===== src/rtl/ebox_mem_port.sv =====
// ebox_mem_port: turns EBOX read, write and read-pause-write requests into
// single-word transactions on the physical memory port. It returns the
// accept, retry and completion handshakes to the EBOX. It also flags a
// memory that never answers (nxmErr) and bad read parity (mbParErr).
module ebox_mem_port #(
   parameter int TIMEOUT_CYCLES = 64
) (
   input  logic          clk,
   input  logic          resetN,
   input  logic          eboxReq,
   input  logic [13:35]  eboxVMA,
   input  logic          eboxRead,
   input  logic          eboxWrite,
   input  logic          eboxPSE,
   input  logic [0:35]   eboxWrData,
   output logic          cshEBOXT0,
   output logic          cshEBOXRetry,
   output logic          mboxRespIn,
   output logic [0:35]   cacheData,
   output logic          mbParErr,
   output logic          nxmErr,
   output logic          memReq,
   output logic          memWrite,
   output logic [14:35]  memAdr,
   output logic [0:35]   memWrData,
   input  logic          memBusy,
   input  logic          memAck,
   input  logic [0:35]   memRdData,
   input  logic          memRdPar
);

   typedef enum logic [2:0] {
      IDLE,
      ISSUE,
      WAIT,
      RESP,
      PAUSE
   } state_t;

   localparam logic [7:0] TMO_LIMIT = 8'(TIMEOUT_CYCLES);

   state_t        state;
   logic [14:35]  held_adr;     // word address of the current transaction
   logic [0:35]   held_data;    // write data sampled at acceptance
   logic          is_write;     // current transaction is a write cycle
   logic          pse_read;     // read half of a read-pause-write still pending its write
   logic          pse_write;    // write half of a read-pause-write; a busy refusal returns to PAUSE
   logic [7:0]    tmo_count;    // cycles spent in WAIT without memAck
   logic          par_odd;      // 1 when data plus parity bit has odd parity
   logic          unused_vma_bit;

   // Bit 13 of the virtual address does not take part in the physical address.
   assign unused_vma_bit = eboxVMA[13];

   // Odd parity over the 36 data bits and the parity bit.
   assign par_odd = ^{memRdData, memRdPar};

   // Transaction sequencer; every EBOX and memory output is registered here.
   always_ff @(posedge clk) begin
      if (!resetN) begin
         state        <= IDLE;
         held_adr     <= '0;
         held_data    <= '0;
         is_write     <= 1'b0;
         pse_read     <= 1'b0;
         pse_write    <= 1'b0;
         tmo_count    <= '0;
         cshEBOXT0    <= 1'b0;
         cshEBOXRetry <= 1'b0;
         mboxRespIn   <= 1'b0;
         cacheData    <= '0;
         mbParErr     <= 1'b0;
         nxmErr       <= 1'b0;
         memReq       <= 1'b0;
         memWrite     <= 1'b0;
         memAdr       <= '0;
         memWrData    <= '0;
      end else begin
         // Handshake outputs are single-cycle pulses unless set again below.
         cshEBOXT0    <= 1'b0;
         cshEBOXRetry <= 1'b0;
         mboxRespIn   <= 1'b0;
         mbParErr     <= 1'b0;
         nxmErr       <= 1'b0;

         case (state)
            IDLE: begin
               if (eboxReq && (eboxRead || eboxWrite)) begin
                  held_adr  <= eboxVMA[14:35];
                  held_data <= eboxWrData;
                  // A request that claims both types is treated as a read.
                  is_write  <= eboxWrite && !eboxRead;
                  pse_read  <= eboxRead && eboxPSE;
                  pse_write <= 1'b0;
                  cshEBOXT0 <= 1'b1;
                  state     <= ISSUE;
               end
            end

            ISSUE: begin
               if (memBusy) begin
                  cshEBOXRetry <= 1'b1;
                  state        <= pse_write ? PAUSE : IDLE;
               end else begin
                  memReq    <= 1'b1;
                  memWrite  <= is_write;
                  memAdr    <= held_adr;
                  memWrData <= held_data;
                  tmo_count <= '0;
                  state     <= WAIT;
               end
            end

            WAIT: begin
               // memAck takes priority over a timeout that expires in the same cycle.
               if (memAck) begin
                  memReq     <= 1'b0;
                  mboxRespIn <= 1'b1;
                  if (!is_write) begin
                     cacheData <= memRdData;
                     mbParErr  <= !par_odd;
                  end
                  state <= RESP;
               end else if (tmo_count == TMO_LIMIT) begin
                  memReq     <= 1'b0;
                  mboxRespIn <= 1'b1;
                  nxmErr     <= 1'b1;
                  cacheData  <= '0;
                  pse_read   <= 1'b0;
                  state      <= RESP;
               end else begin
                  tmo_count <= tmo_count + 8'd1;
               end
            end

            RESP: begin
               state <= (pse_read && !is_write) ? PAUSE : IDLE;
            end

            PAUSE: begin
               if (eboxReq) begin
                  if (eboxWrite) begin
                     // The write reuses the held address of the preceding read.
                     held_data <= eboxWrData;
                     is_write  <= 1'b1;
                     pse_read  <= 1'b0;
                     pse_write <= 1'b1;
                     cshEBOXT0 <= 1'b1;
                     state     <= ISSUE;
                  end else begin
                     cshEBOXRetry <= 1'b1;
                  end
               end
            end

            default: begin
               state <= IDLE;
            end
         endcase
      end
   end

endmodule


===== config.mk =====
export PLATFORM = ihp-sg13g2
export DESIGN_NAME = ebox_mem_port
export DESIGN_NICKNAME = d
export VERILOG_FILES = /design/src/rtl/ebox_mem_port.sv
export SDC_FILE = /design/constraint.sdc
export NUM_CORES = 1
export LEC_CHECK = 0
export BUFFER_PORTS_ARGS = -buffer_cell sg13g2_buf_2
export CAP_MARGIN = 20
export CELL_PAD_IN_SITES_DETAIL_PLACEMENT = 0
export CELL_PAD_IN_SITES_GLOBAL_PLACEMENT = 1
export CORE_UTILIZATION = 45
export CTS_BUF_LIST = sg13g2_buf_2 sg13g2_buf_4 sg13g2_buf_8
export DETAILED_ROUTE_END_ITERATION = 6
export PLACE_DENSITY_LB_ADDON = 0.1
export SKIP_LAST_GASP = 1
export SLEW_MARGIN = 10
export SYNTH_ARGS = -nofsm -noshare
export SYNTH_HDL_FRONTEND = slang
export SYNTH_SLANG_ARGS = --single-unit

===== constraint.sdc =====
create_clock -name clk -period 1.37 [get_ports clk]
set_input_delay 0.137 -clock clk [delete_from_list [all_inputs] [get_ports clk]]
set_output_delay 0.137 -clock clk [all_outputs]
set_load 0.05 [all_outputs]

# Yosys cells after proc, flatten, opt, wreduce, memory -nomap -nowiden
# Cells that the tools add are included.
# totals
ff_bits,173
input_bits,104
out_inout_bits,101
word_cells,106
# classes
addsub,1
eq_ne,14
n_mux,45
bitwise_logic,4
reduce_logical,25
# op_table
cell,n
$mux 36,6
$pmux 36 s2,1
$reduce_xor 37->1,1
$mux 3,8
$mux 8,3
$mux 1,19
$ne 2x2->1 const B,8
$pmux 8 s2,1
$pmux 3 s5,1
$reduce_and 4->1,3
$pmux 1 s2,5
$add 8x1->8 const B,1
$eq 8x7->1 const B,1
$eq 3x2->1 const B,2
$reduce_and 2->1,3
$reduce_and 3->1,2
$reduce_and 6->1,1
$reduce_bool 2->1,3
$logic_and 1x1->1,4
$not 1->1,4
$reduce_or 4->1,1
$eq 3x1->1 const B,1
$eq 3x3->1 const B,1
$logic_not 1->1,3
other kinds (6),6

# Logic depth before layout (Yosys ltp)
# Gate-level depths: netlist (run 1).
# depth
ltp_word,4
depth_mapped,8
depth_no_buf,6

# Least setup slack after synthesis (run 1)
# OpenSTA, ideal clock, no wires.
# synth_timing
path_kind,reg2reg
startpoint,register tmo_count[0]
endpoint,register cacheData[14] (netlist bit)
setup_ps,124
arrival_time_ps,1029
required_ps,1246
slack_ps,218
path_stages_with_launch,9
n_path_buf,2
synth_period_minus_slack_ps,1152
cell_sequence,dfrbpq_1 > or4_1 > nor4_2 > a21oi_1 > or2_1 > buf_8 > buf_16 > a22oi_1 > nor2_1
# synth_via
elab_chain_len,3
# synth_rtl
item,line_no,text
from (decl),48,logic [7:0] tmo_count;
from (signal assigned),132,tmo_count <= tmo_count + 8'd1;
$eq 8x7->1,124,end else if (tmo_count == TMO_LIMIT) begin
$reduce_bool 2->1 (no line),--,
$reduce_and 3->1 (no line),--,
to (signal assigned),120,cacheData <= memRdData;
to (decl),19,"output logic [0:35] cacheData,"
# Every way passes these cells.
# A chain may end at the register's enable or synchronous reset.

# Final worst setup path (run 1)
# layout_timing
startpoint,register state[1]
endpoint,register cacheData[16] (netlist bit)
# layout_via
elab_chain_len,2
# layout_rtl
item,line_no,text
from (decl),42,state_t state;
from (signal assigned),103,state <= pse_write ? PAUSE : IDLE;
from (signal assigned),137,state <= (pse_read && !is_write) ? PAUSE : IDLE;
$eq 3x2->1,86,case (state)
$reduce_and 3->1 (no line),--,
# Every way passes these cells.

==> results by group, run 1 <==
Setup path
  • CP Capture Type: flop
  • Req. time, crit path: around 1.5 ns
  • Reg2reg end: cacheData[16]$_SDFFE_PN0P_
  • Worst setup SP type: flop
  • R2R depth: 7
  • Critical R2R Launch: state[1]$_SDFFE_PN0P_
  • Critical Path AT: between 1 and 1.5 ns
  • Crit path kind: reg2reg
  • Worst-path maximum fanout: 8
  • Worst reg-to-reg setup slack: 0.09 ns

Yosys
  • Post-Synthesis Cells: 712
  • Post-synthesis cell area: 14300 um^2
  • Netlist cell types: 34
  • Top post-synthesis cells by area: dfrbpq_1, mux2_1, a21oi_1
  • Post-synth top area share: 59.4%
  • Syn. warnings: 1
  • Avg Cell Area, Syn: 20.0 um^2
  • Seq/Total Area, Yosys: 59.4%
  • Area leader, netlist: dfrbpq_1
  • Yosys reg bits: 173

Timing
  • Endpoints failing setup: 0
  • Skew final: 0.00599 ns
  • Clock period minus worst slack: 1.28 ns
  • RSZ-0062 raised after global routing: true
  • Final Hold Fails: 0
  • Slew Viols, Final: 0
  • Final hold slack: 0.0155 ns
  • Setup slack after layout: 0.0930 ns
  • Final worst-path cycle share: 93.2%
  • Pins over their fanout limit: 1
  • Slew @ Worst Pin: 0.225 ns
  • Highest clock rate: 0.783 GHz
  • Slew headroom: 91.0%

Finish
  • Commonest non-fill, non-tap cell in the layout: buf_2
  • Fill cells: 1580
  • Area grow syn2layout: 37.1%
  • Design Area, Final: 19600 um^2
  • Layout Nets: 1325
  • Share of cells above drive strength 1: 23.8%
  • Antenna diode instance count: 0
  • Commonest non-fill, non-tap cells in the layout: buf_2, dfrbpq_1, tiehi, nand2_1, a21oi_1

Place
  • Dpl hpwl: approximately 22000 um
  • I/O Buffers: 203
  • GPL Wtd Cong: between 0.5 and 0.6
  • Place WS: 0.0585 ns
  • Placed Area: ~18000 um^2

Clock tree
  • Clock Latency Late Sink: 0.30 ns
  • Clock Pin Slew Worst Setup and Hold Paths: ~0.030 ns
  • Max Buffers Root-to-Sink: 3
  • Total CTS buffers: between 40 and 50
  • CTS tree: built
  • Root Buffer: buf_8
  • H-Tree Level Count: 5
  • Clk sinks: about 170

Global routing
  • Initial antenna violation count: 0
  • Gr ovfl total: 0
  • Vias in the first global route: 6424
  • Largest net degree at the start of global routing: 17
  • Global-route usage over all layers: 8.20%
  • First-pass GRT wire length: 42600 um

Floorplan
  • Num rows: 46
  • Tapcells: 0
  • Starting Density: 46.2%
  • IO Pins: 205
  • Die span in x: about 210 um
  • Core area: 30900 um^2
  • Die Span Y: around 210 um
  • Die area: about 45000 um^2

Job
  • Max-cap violation count: 0

Pwr
  • Leak: 832 nW
  • PD cells: 626 nW/um^2
  • Max rail drop VDD: 21.6 mV
  • Tot Pwr: between 10 and 15 mW

Drt
  • Routed WL: around 28000 um
  • ANT nets after route: 0
  • DR WL/cell: 22.7 um
  • DR vias: 5876
  • Iter 0 DRT Violations: 165
  • Drt drc: 0
  • Vias/cell: 4.77
  • Initial DRT Pass Iterations: 4

Min path
  • Hold path start: eboxWrData[25]
  • Hold crit path type: in2reg
  • WHS Path Cells: 3
  • Worst Hold Path EP: held_data[25]$_SDFFE_PN0P_

Status
  • Outcome: complete, but fails checks
  • Failing checks: max-fanout violations
[worst max path at each step]
| stage | startpoint | end | slack [ns] | cells after the start |
|---|---|---|---|---|
| global placement | tmo_count[7]$_SDFFE_PN0P_ | cacheData[4]$_SDFFE_PN0P_ | 0.08 | 7 |
| global route | state[1]$_SDFFE_PN0P_ | cacheData[16]$_SDFFE_PN0P_ | -0.005 | 7 |
| finish | state[1]$_SDFFE_PN0P_ | cacheData[16]$_SDFFE_PN0P_ | 0.09 | 7 |
| detailed placement | tmo_count[7]$_SDFFE_PN0P_ | cacheData[4]$_SDFFE_PN0P_ | 0.06 | 7 |
| floorplan | tmo_count[0]$_SDFFE_PN0P_ | cacheData[14]$_SDFFE_PN0P_ | 0.22 | 8 |
| CTS | state[1]$_SDFFE_PN0P_ | cacheData[16]$_SDFFE_PN0P_ | 0.05 | 7 |
[report_power, final]
part / internal, mW / switching, mW / total, mW
combinational: 0.530 / 0.487 / 1.02
sequential: 7.04 / 0.0525 / 7.10
clock: 2.65 / 1.47 / 4.12
[registers in the layout, indices dropped and copies added (netlist names), 3 cells and up]
signal / cells
held_adr: 22
cacheData: 36
state: 3
memAdr: 22
memWrData: 36
tmo_count: 8
held_data: 36
[cells by family (layout without fill, tap and decap cells)]
family                    count (synthesis)  count (layout)  share of synthesized area, %
muxes                                    62              62                          7.89
AOI/OAI and AO/OA                       111             111                          7.57
buffers and inverters                    53             401                          4.67
DFF                                     173             173                          59.4
xor gates and xnor gates                 42              42                          4.28
other                                     1             173                        0.0509
and+or+nand+nor                         270             270                          16.1
[worst max-delay path, cell delays in order (launching register included)]
cell	delay [ns]
dfrbpq_1	0.27
nand2b_2	0.11
nand2b_2	0.17
nor2b_1	0.11
buf_8	0.11
buf_1	0.17
a22oi_1	0.12
nor2_1	0.08
[cells in the mapped netlist, drive strengths merged]
| cell type | count |
|---|---|
| dfrbpq | 173 |
| nand2 | 68 |
| a21oi | 66 |
| and2 | 63 |
| nand2b | 63 |
| mux2 | 62 |
| nor2 | 53 |
| buf | 48 |
| a22oi | 39 |
| xnor2 | 32 |
| xor2 | 10 |
| nor3 | 7 |
| o21ai | 5 |
| inv | 4 |
| nor2b | 4 |
| and4 | 2 |
| nand3 | 2 |
| nand3b | 2 |
| nor4 | 2 |
| a21o | 1 |
| and3 | 1 |
| dlygate4sd2 | 1 |
| or2 | 1 |
| or3 | 1 |
| or4 | 1 |
| tiehi | 1 |
[metrics by stage]
step	utilization [%]	TNS, ns	cells
6_report	63.3	0	1232
5_1_grt	63.3	-0.00774	1232
4_1_cts	62.9	0	1225
3_5_place_dp	56.8	0	1122
3_3_place_gp	56.8	0	1122
2_1_floorplan	-	0	884
[area by class of cell]
class                   count  area, um^2  share of cell area, %
clock buffers              49        1160                   5.91
inverters                   4        25.4                  0.130
repair buffers            335        3450                   17.7
flip-flops and latches    173        8480                   43.3
multi-input cells         485        5120                   26.2
clock inverters            13        70.8                  0.362
tie cells                 173        1260                   6.42
[routing by layer]
metal | wire, um | track usage, %
Metal5 | 0 | 0
Metal4 | 73 | 0
Metal2 | 15300 | 19.7
Metal3 | 12600 | 13.7
[repair_timing]
item	in CTS	in global routing
setup buffers	0	1
hold buffers	41	6
endpoints found under the setup margin	0	41
gates resized for setup	0	5
endpoints found under the hold margin	41	6
Power figures use the tool's default switching activity.
==> run 2, diff against run 1 <==
CELL_PAD_IN_SITES_DETAIL_PLACEMENT = 1   (was 0)
==> results by group, run 2 (synthesis gave the netlist of run 1 again) <==
Status
  • Outcome: complete, but fails checks
  • Failing checks: max-fanout violations

Timing
  • Pins over their fanout limit: 1
  • Final Hold Fails: 0
  • Endpoints failing setup: 0
  • Skew final: 0.00926 ns
  • Clock period minus worst slack: 1.28 ns
  • RSZ-0062 raised after global routing: false
  • Slew headroom: 90.9%
  • Highest clock rate: ~0.78 GHz
  • TNS Setup: 0 ns
  • Slew @ Worst Pin: 0.228 ns
  • Final worst-path cycle share: about 93%
  • Slew Viols, Final: 0

Floorplan
  • Die span in x: 213 um
  • Die Span Y: 213 um
  • Num rows: 46
  • Core area: 30900 um^2
  • IO Pins: between 200 and 250
  • Tapcells: 0
  • Die area: between 40000 and 50000 um^2
  • Starting Density: 46.2%

Drt
  • ANT nets after route: 0
  • Drt drc: 0
  • Vias/cell: 4.97
  • DR vias: 6082
  • Iter 0 DRT Violations: 230
  • Initial DRT Pass Iterations: 7
  • DR WL/cell: 25.3 um
  • Routed WL: 30900 um

Setup path
  • Critical Path End: cacheData[16]$_SDFFE_PN0P_
  • CP Capture Type: flop
  • Worst-path maximum fanout: 8
  • Crit. Startpoint: state[0]$_SDFFE_PN0P_
  • Critical Path AT: ~1.5 ns
  • Reg2reg end: cacheData[16]$_SDFFE_PN0P_
  • R2R depth: 7
  • Crit path kind: reg2reg
  • Worst reg-to-reg setup slack: 0.09 ns
  • Worst setup SP type: flop
  • Critical R2R Launch: state[0]$_SDFFE_PN0P_
  • Req. time, crit path: 1.54 ns

Min path
  • Hold crit path type: in2reg

Finish
  • FF+latch area: 8480 um^2
  • Top flop regs: cacheData (36), held_data (36), memWrData (36)
  • Final Non-Filler Cells: 1223
  • Area grow syn2layout: 36.1%
  • Fill cells: 1965
  • Design Area, Final: 19400 um^2
  • Share of cells above drive strength 1: 24.0%
  • Post-route core utilization: 62.9%
  • Commonest non-fill, non-tap cells in the layout: buf_2, tiehi, dfrbpq_1, nand2_1, a21oi_1
  • Antenna diode instance count: 0
  • Commonest non-fill, non-tap cell in the layout: buf_2
  • Multi-input logic area: 5120 um^2
  • Layout Nets: between 1000 and 1500

Job
  • Max-cap violation count: 0

Place
  • I/O Buffers: between 200 and 250
  • Dpl hpwl: about 24000 um
  • GPL Wtd Cong: ~0.57
  • Placed Area: ~18000 um^2
  • Dpl cells: 1122

Global routing
  • Initial antenna violation count: 0
  • Vias in the first global route: 6779
  • Gr ovfl total: 0
  • Global-route usage over all layers: 8.98%
  • First-pass GRT wire length: 46700 um
  • Largest net degree at the start of global routing: 17

Clock tree
  • Clock Latency Late Sink: 0.30 ns
  • H-Tree Level Count: 5
  • Root Buffer: buf_8
  • Clock Pin Slew Worst Setup and Hold Paths: 0.03 ns
  • Total CTS buffers: 49
  • CTS tree: built
  • Max Buffers Root-to-Sink: 3
  • Clk sinks: 173

Pwr
  • Tot Pwr: 12.3 mW
  • PD cells: 633 nW/um^2
  • Max rail drop VDD: 10.4 mV
  • Leak: 727 nW
run 2: routing by layer:
| metal | GRT usage, % | vias to the layer above | routed length (um) |
|---|---|---|---|
| Metal5 | 0 | - | 3 |
| Metal4 | 0 | 2 | 220 |
| Metal3 | 14.0 | 43 | 13200 |
| Metal2 | 22.8 | 2678 | 17500 |
| Metal1 | - | 3359 | - |
run 2: worst min-delay path by stage:
stage                         startpoint                          to  depth (start not counted)
3_5_place_dp   held_adr[16]$_SDFFE_PN0P_   held_adr[16]$_SDFFE_PN0P_                          2
4_1_cts                    eboxWrData[1]   held_data[1]$_SDFFE_PN0P_                          3
6_report                   eboxWrData[3]   held_data[3]$_SDFFE_PN0P_                          3
2_1_floorplan                eboxVMA[15]   held_adr[15]$_SDFFE_PN0P_                          2
5_1_grt                   eboxWrData[32]  held_data[32]$_SDFFE_PN0P_                          3
3_3_place_gp   held_data[1]$_SDFFE_PN0P_   held_data[1]$_SDFFE_PN0P_                          2
run 2: timing repair:
| item | CTS | global route |
|---|---|---|
| setup buffers | 0 | 1 |
| setup endpoints to repair | 0 | 52 |
| gates resized for setup | 0 | 6 |
| endpoints found under the hold margin | 30 | 8 |
| hold buffers | 30 | 8 |
run 2: critical path, stage by stage, from the launching register on:
cell      delay (ns)
dfrbpq_1        0.21
nand2b_2        0.16
nand2b_2        0.17
nor2b_1         0.12
buf_8           0.11
buf_1           0.17
a22oi_1         0.12
nor2_1          0.09
run 2: layout make-up:
cell class / count / area share, %
tie: 173 / 6.47
clock buffer: 49 / 5.95
timing repair buffer: 326 / 17.0
sequential: 173 / 43.7
clock inverter: 13 / 0.365
multi-input combinational: 485 / 26.4
inverter: 4 / 0.131
run 2: stage by stage:
step,setup WS (ns),hold slack [ns]
3_5_place_dp,0.0304,0.295
3_3_place_gp,0.0775,0.288
4_1_cts,0.0215,0.000266
6_report,0.0927,0.0146
2_1_floorplan,0.218,0.241
5_1_grt,0.00147,0.000370
run 2: power breakdown:
part           switching, mW  total [mW]  internal, mW
clock                   1.52        4.16          2.65
sequential            0.0554        7.10          7.04
combinational          0.501        1.02         0.517
total                   2.07        12.3          10.2
==> run 3, diff against run 2 <==
PLACE_DENSITY = 0.89   (was unset)
PLACE_DENSITY_LB_ADDON = unset   (was 0.1)
==> results by group, run 3 (synthesis gave the netlist of run 1 again) <==
Timing
  • Highest clock rate: 0.768 GHz
  • Slew Viols, Final: 0
  • Endpoints failing setup: 0
  • Slew @ Worst Pin: 0.216 ns
  • Setup slack after layout: 0.0675 ns
  • Clock period minus worst slack: 1.30 ns
  • Skew final: 0.00831 ns
  • RSZ-0062 raised after global routing: true
  • Slew headroom: between 90% and 100%
  • Final Hold Fails: 0
  • Pins over their fanout limit: 1
  • Final worst-path cycle share: 95.1%

Pwr
  • Leak: 722 nW
  • PD cells: 637 nW/um^2
  • Max rail drop VDD: 9.17 mV

Clock tree
  • CTS tree: built
  • Clock Latency Late Sink: roughly 0.31 ns
  • Postcts setup bufs: 0
  • Root Buffer: buf_8
  • Clock Pin Slew Worst Setup and Hold Paths: ~0.030 ns
  • Clk sinks: 173
  • H-Tree Level Count: 5
  • Max Buffers Root-to-Sink: 3
  • Total CTS buffers: slightly below 50

Setup path
  • R2R depth: 7
  • Critical Path AT: 1.47 ns
  • Worst setup SP type: flop
  • Crit path kind: reg2reg
  • CP max stage delay: 0.23 ns
  • Reg2reg end: cacheData[7]$_SDFFE_PN0P_
  • Worst-path maximum fanout: 8
  • Most common cell on crit path: nand2b_2
  • CP Capture Type: flop
  • Req. time, crit path: between 1.5 and 2 ns
  • CP delay by family, top: simple AND/OR/NAND/NOR gates
  • Critical R2R Launch: state[0]$_SDFFE_PN0P_
  • CP max stage cell: dfrbpq_1
  • CP cell instances: nand2b_2 > nand2b_2 > nor2b_1 > buf_4 > buf_2 > a22oi_1 > nor2_1
  • Worst reg-to-reg setup slack: 0.07 ns
  • Buf/Inv on CP: 2

Finish
  • Area grow syn2layout: 35.5%
  • Final Non-Filler Cells: approximately 1200
  • Layout Nets: 1313
  • Top flop regs: cacheData (36), held_data (36), memWrData (36)
  • Antenna diode instance count: 0
  • Commonest non-fill, non-tap cell in the layout: buf_2
  • Fill cells: 1968
  • Share of cells above drive strength 1: 23.3%
  • Commonest non-fill, non-tap cells in the layout: buf_2, dfrbpq_1, tiehi, nand2_1, a21oi_1
  • Design Area, Final: 19300 um^2
  • Post-route core utilization: 62.6%

Drt
  • Iter 0 DRT Violations: 215
  • Metal2 Wirelength: 20800 um
  • DR vias: 6333
  • Metal4 wire len: about 730 um
  • Initial DRT Pass Iterations: 4
  • Drt drc: 0
  • Routed wire length on Metal3: around 13000 um
  • Routed WL: between 30000 and 40000 um
  • ANT nets after route: 0
  • DR WL/cell: 27.9 um
  • Vias/cell: about 5.2

Job
  • Max-cap violation count: 0

Floorplan
  • Die span in x: 213 um
  • Starting Density: 46.2%
  • IO Pins: a little over 200
  • Core area: 30900 um^2
  • Num rows: between 40 and 50
  • Tapcells: 0
  • Die Span Y: 213 um
  • Die area: 45400 um^2

Place
  • I/O Buffers: slightly above 200
  • Dpl cells: 1117
  • Place WS: 0.0222 ns
  • Placed Area: between 15000 and 20000 um^2
  • GPL Wtd Cong: 0.535
  • Dpl hpwl: 24100 um

Global routing
  • Largest net degree at the start of global routing: 17
  • Gr ovfl total: 0
  • Vias in the first global route: 6822
  • Global-route usage over all layers: 9.82%
  • First-pass GRT wire length: ~51000 um
  • Initial antenna violation count: 0

Status
  • Outcome: complete, but fails checks
  • Failing checks: max-fanout violations

Min path
  • WHS Path Cells: 3
  • Worst Hold Path EP: held_data[24]$_SDFFE_PN0P_
  • Hold path start: eboxWrData[24]
  • Hold crit path type: in2reg
-- run 3: cell count changes in the layout (fill, tap and decap cells not counted) --
cell           previous run  this run
buf_4                     7         1
buf_1                    52        56
buf_8                    58        55
dlygate4sd3_1            38        41
buf_2                   220       219
dfrbpq_1                172       173
dfrbpq_2                  1         0
nor3_1                    5         4
nor3_2                    2         3
-- run 3: where the power goes --
group | switching, mW | internal [mW]
Sequential | 0.0594 | 7.04
Combinational | 0.522 | 0.500
Clock | 1.54 | 2.65
-- run 3: per-stage QoR --
step | hold WS (ns) | TNS [ns] | power [mW]
2_1_floorplan | 0.241 | 0 | 7.77
3_3_place_gp | 0.288 | 0 | 8.04
3_5_place_dp | 0.294 | 0 | 8.08
4_1_cts | 0.0000652 | 0 | 12.3
5_1_grt | 0.000471 | -0.172 | 12.7
6_report | 0.0213 | 0 | 12.3
-- run 3: final cells by class --
| cell class | count | area (um^2) | share of cell area [%] |
|---|---|---|---|
| clock buffers | 49 | 1160 | 5.98 |
| clock inverters | 13 | 70.8 | 0.366 |
| inverters | 4 | 25.4 | 0.131 |
| multi-input cells | 485 | 5130 | 26.5 |
| flip-flops and latches | 173 | 8480 | 43.9 |
| tie cells | 173 | 1260 | 6.50 |
| repair buffers | 323 | 3220 | 16.7 |
-- run 3: worst max-delay path by stage --
stage                                          from                         end  slack (ns)  depth (start not counted)
final                         state[0]$_SDFFE_PN0P_   cacheData[7]$_SDFFE_PN0P_        0.07                          7
after global routing          state[0]$_SDFFE_PN0P_  held_data[28]$_SDFFE_PN0P_       -0.03                          7
after CTS                     state[1]$_SDFFE_PN0P_  memWrData[29]$_SDFFE_PN0P_       0.003                          6
after detailed placement      state[1]$_SDFFE_PN0P_  memWrData[29]$_SDFFE_PN0P_        0.02                          6
after global placement        state[1]$_SDFFE_PN0P_  memWrData[29]$_SDFFE_PN0P_        0.06                          6
after floorplan           tmo_count[0]$_SDFFE_PN0P_  cacheData[14]$_SDFFE_PN0P_        0.22                          8
-- run 3: what timing repair did --
item / CTS / global route
endpoints found under the setup margin: 0 / 68
hold buffers: 36 / 5
gates resized for setup: 0 / 8
endpoints found under the hold margin: 36 / 5
-- run 3: per-layer routing --
layer | vias to the layer above | share of wire (%) | global-route usage, %
Metal2 | 2880 | 61 | 27.6
Metal5 | - | 0.0059 | 0
Metal4 | 2 | 2.2 | 0
Metal1 | 3356 | - | -
Metal3 | 95 | 37 | 13.2
-- run 3: tightest hold or removal path, cell delays in order --
cell and delay, ns:
buf_2 0.06, nand2_1 0.04, a21oi_1 0.05
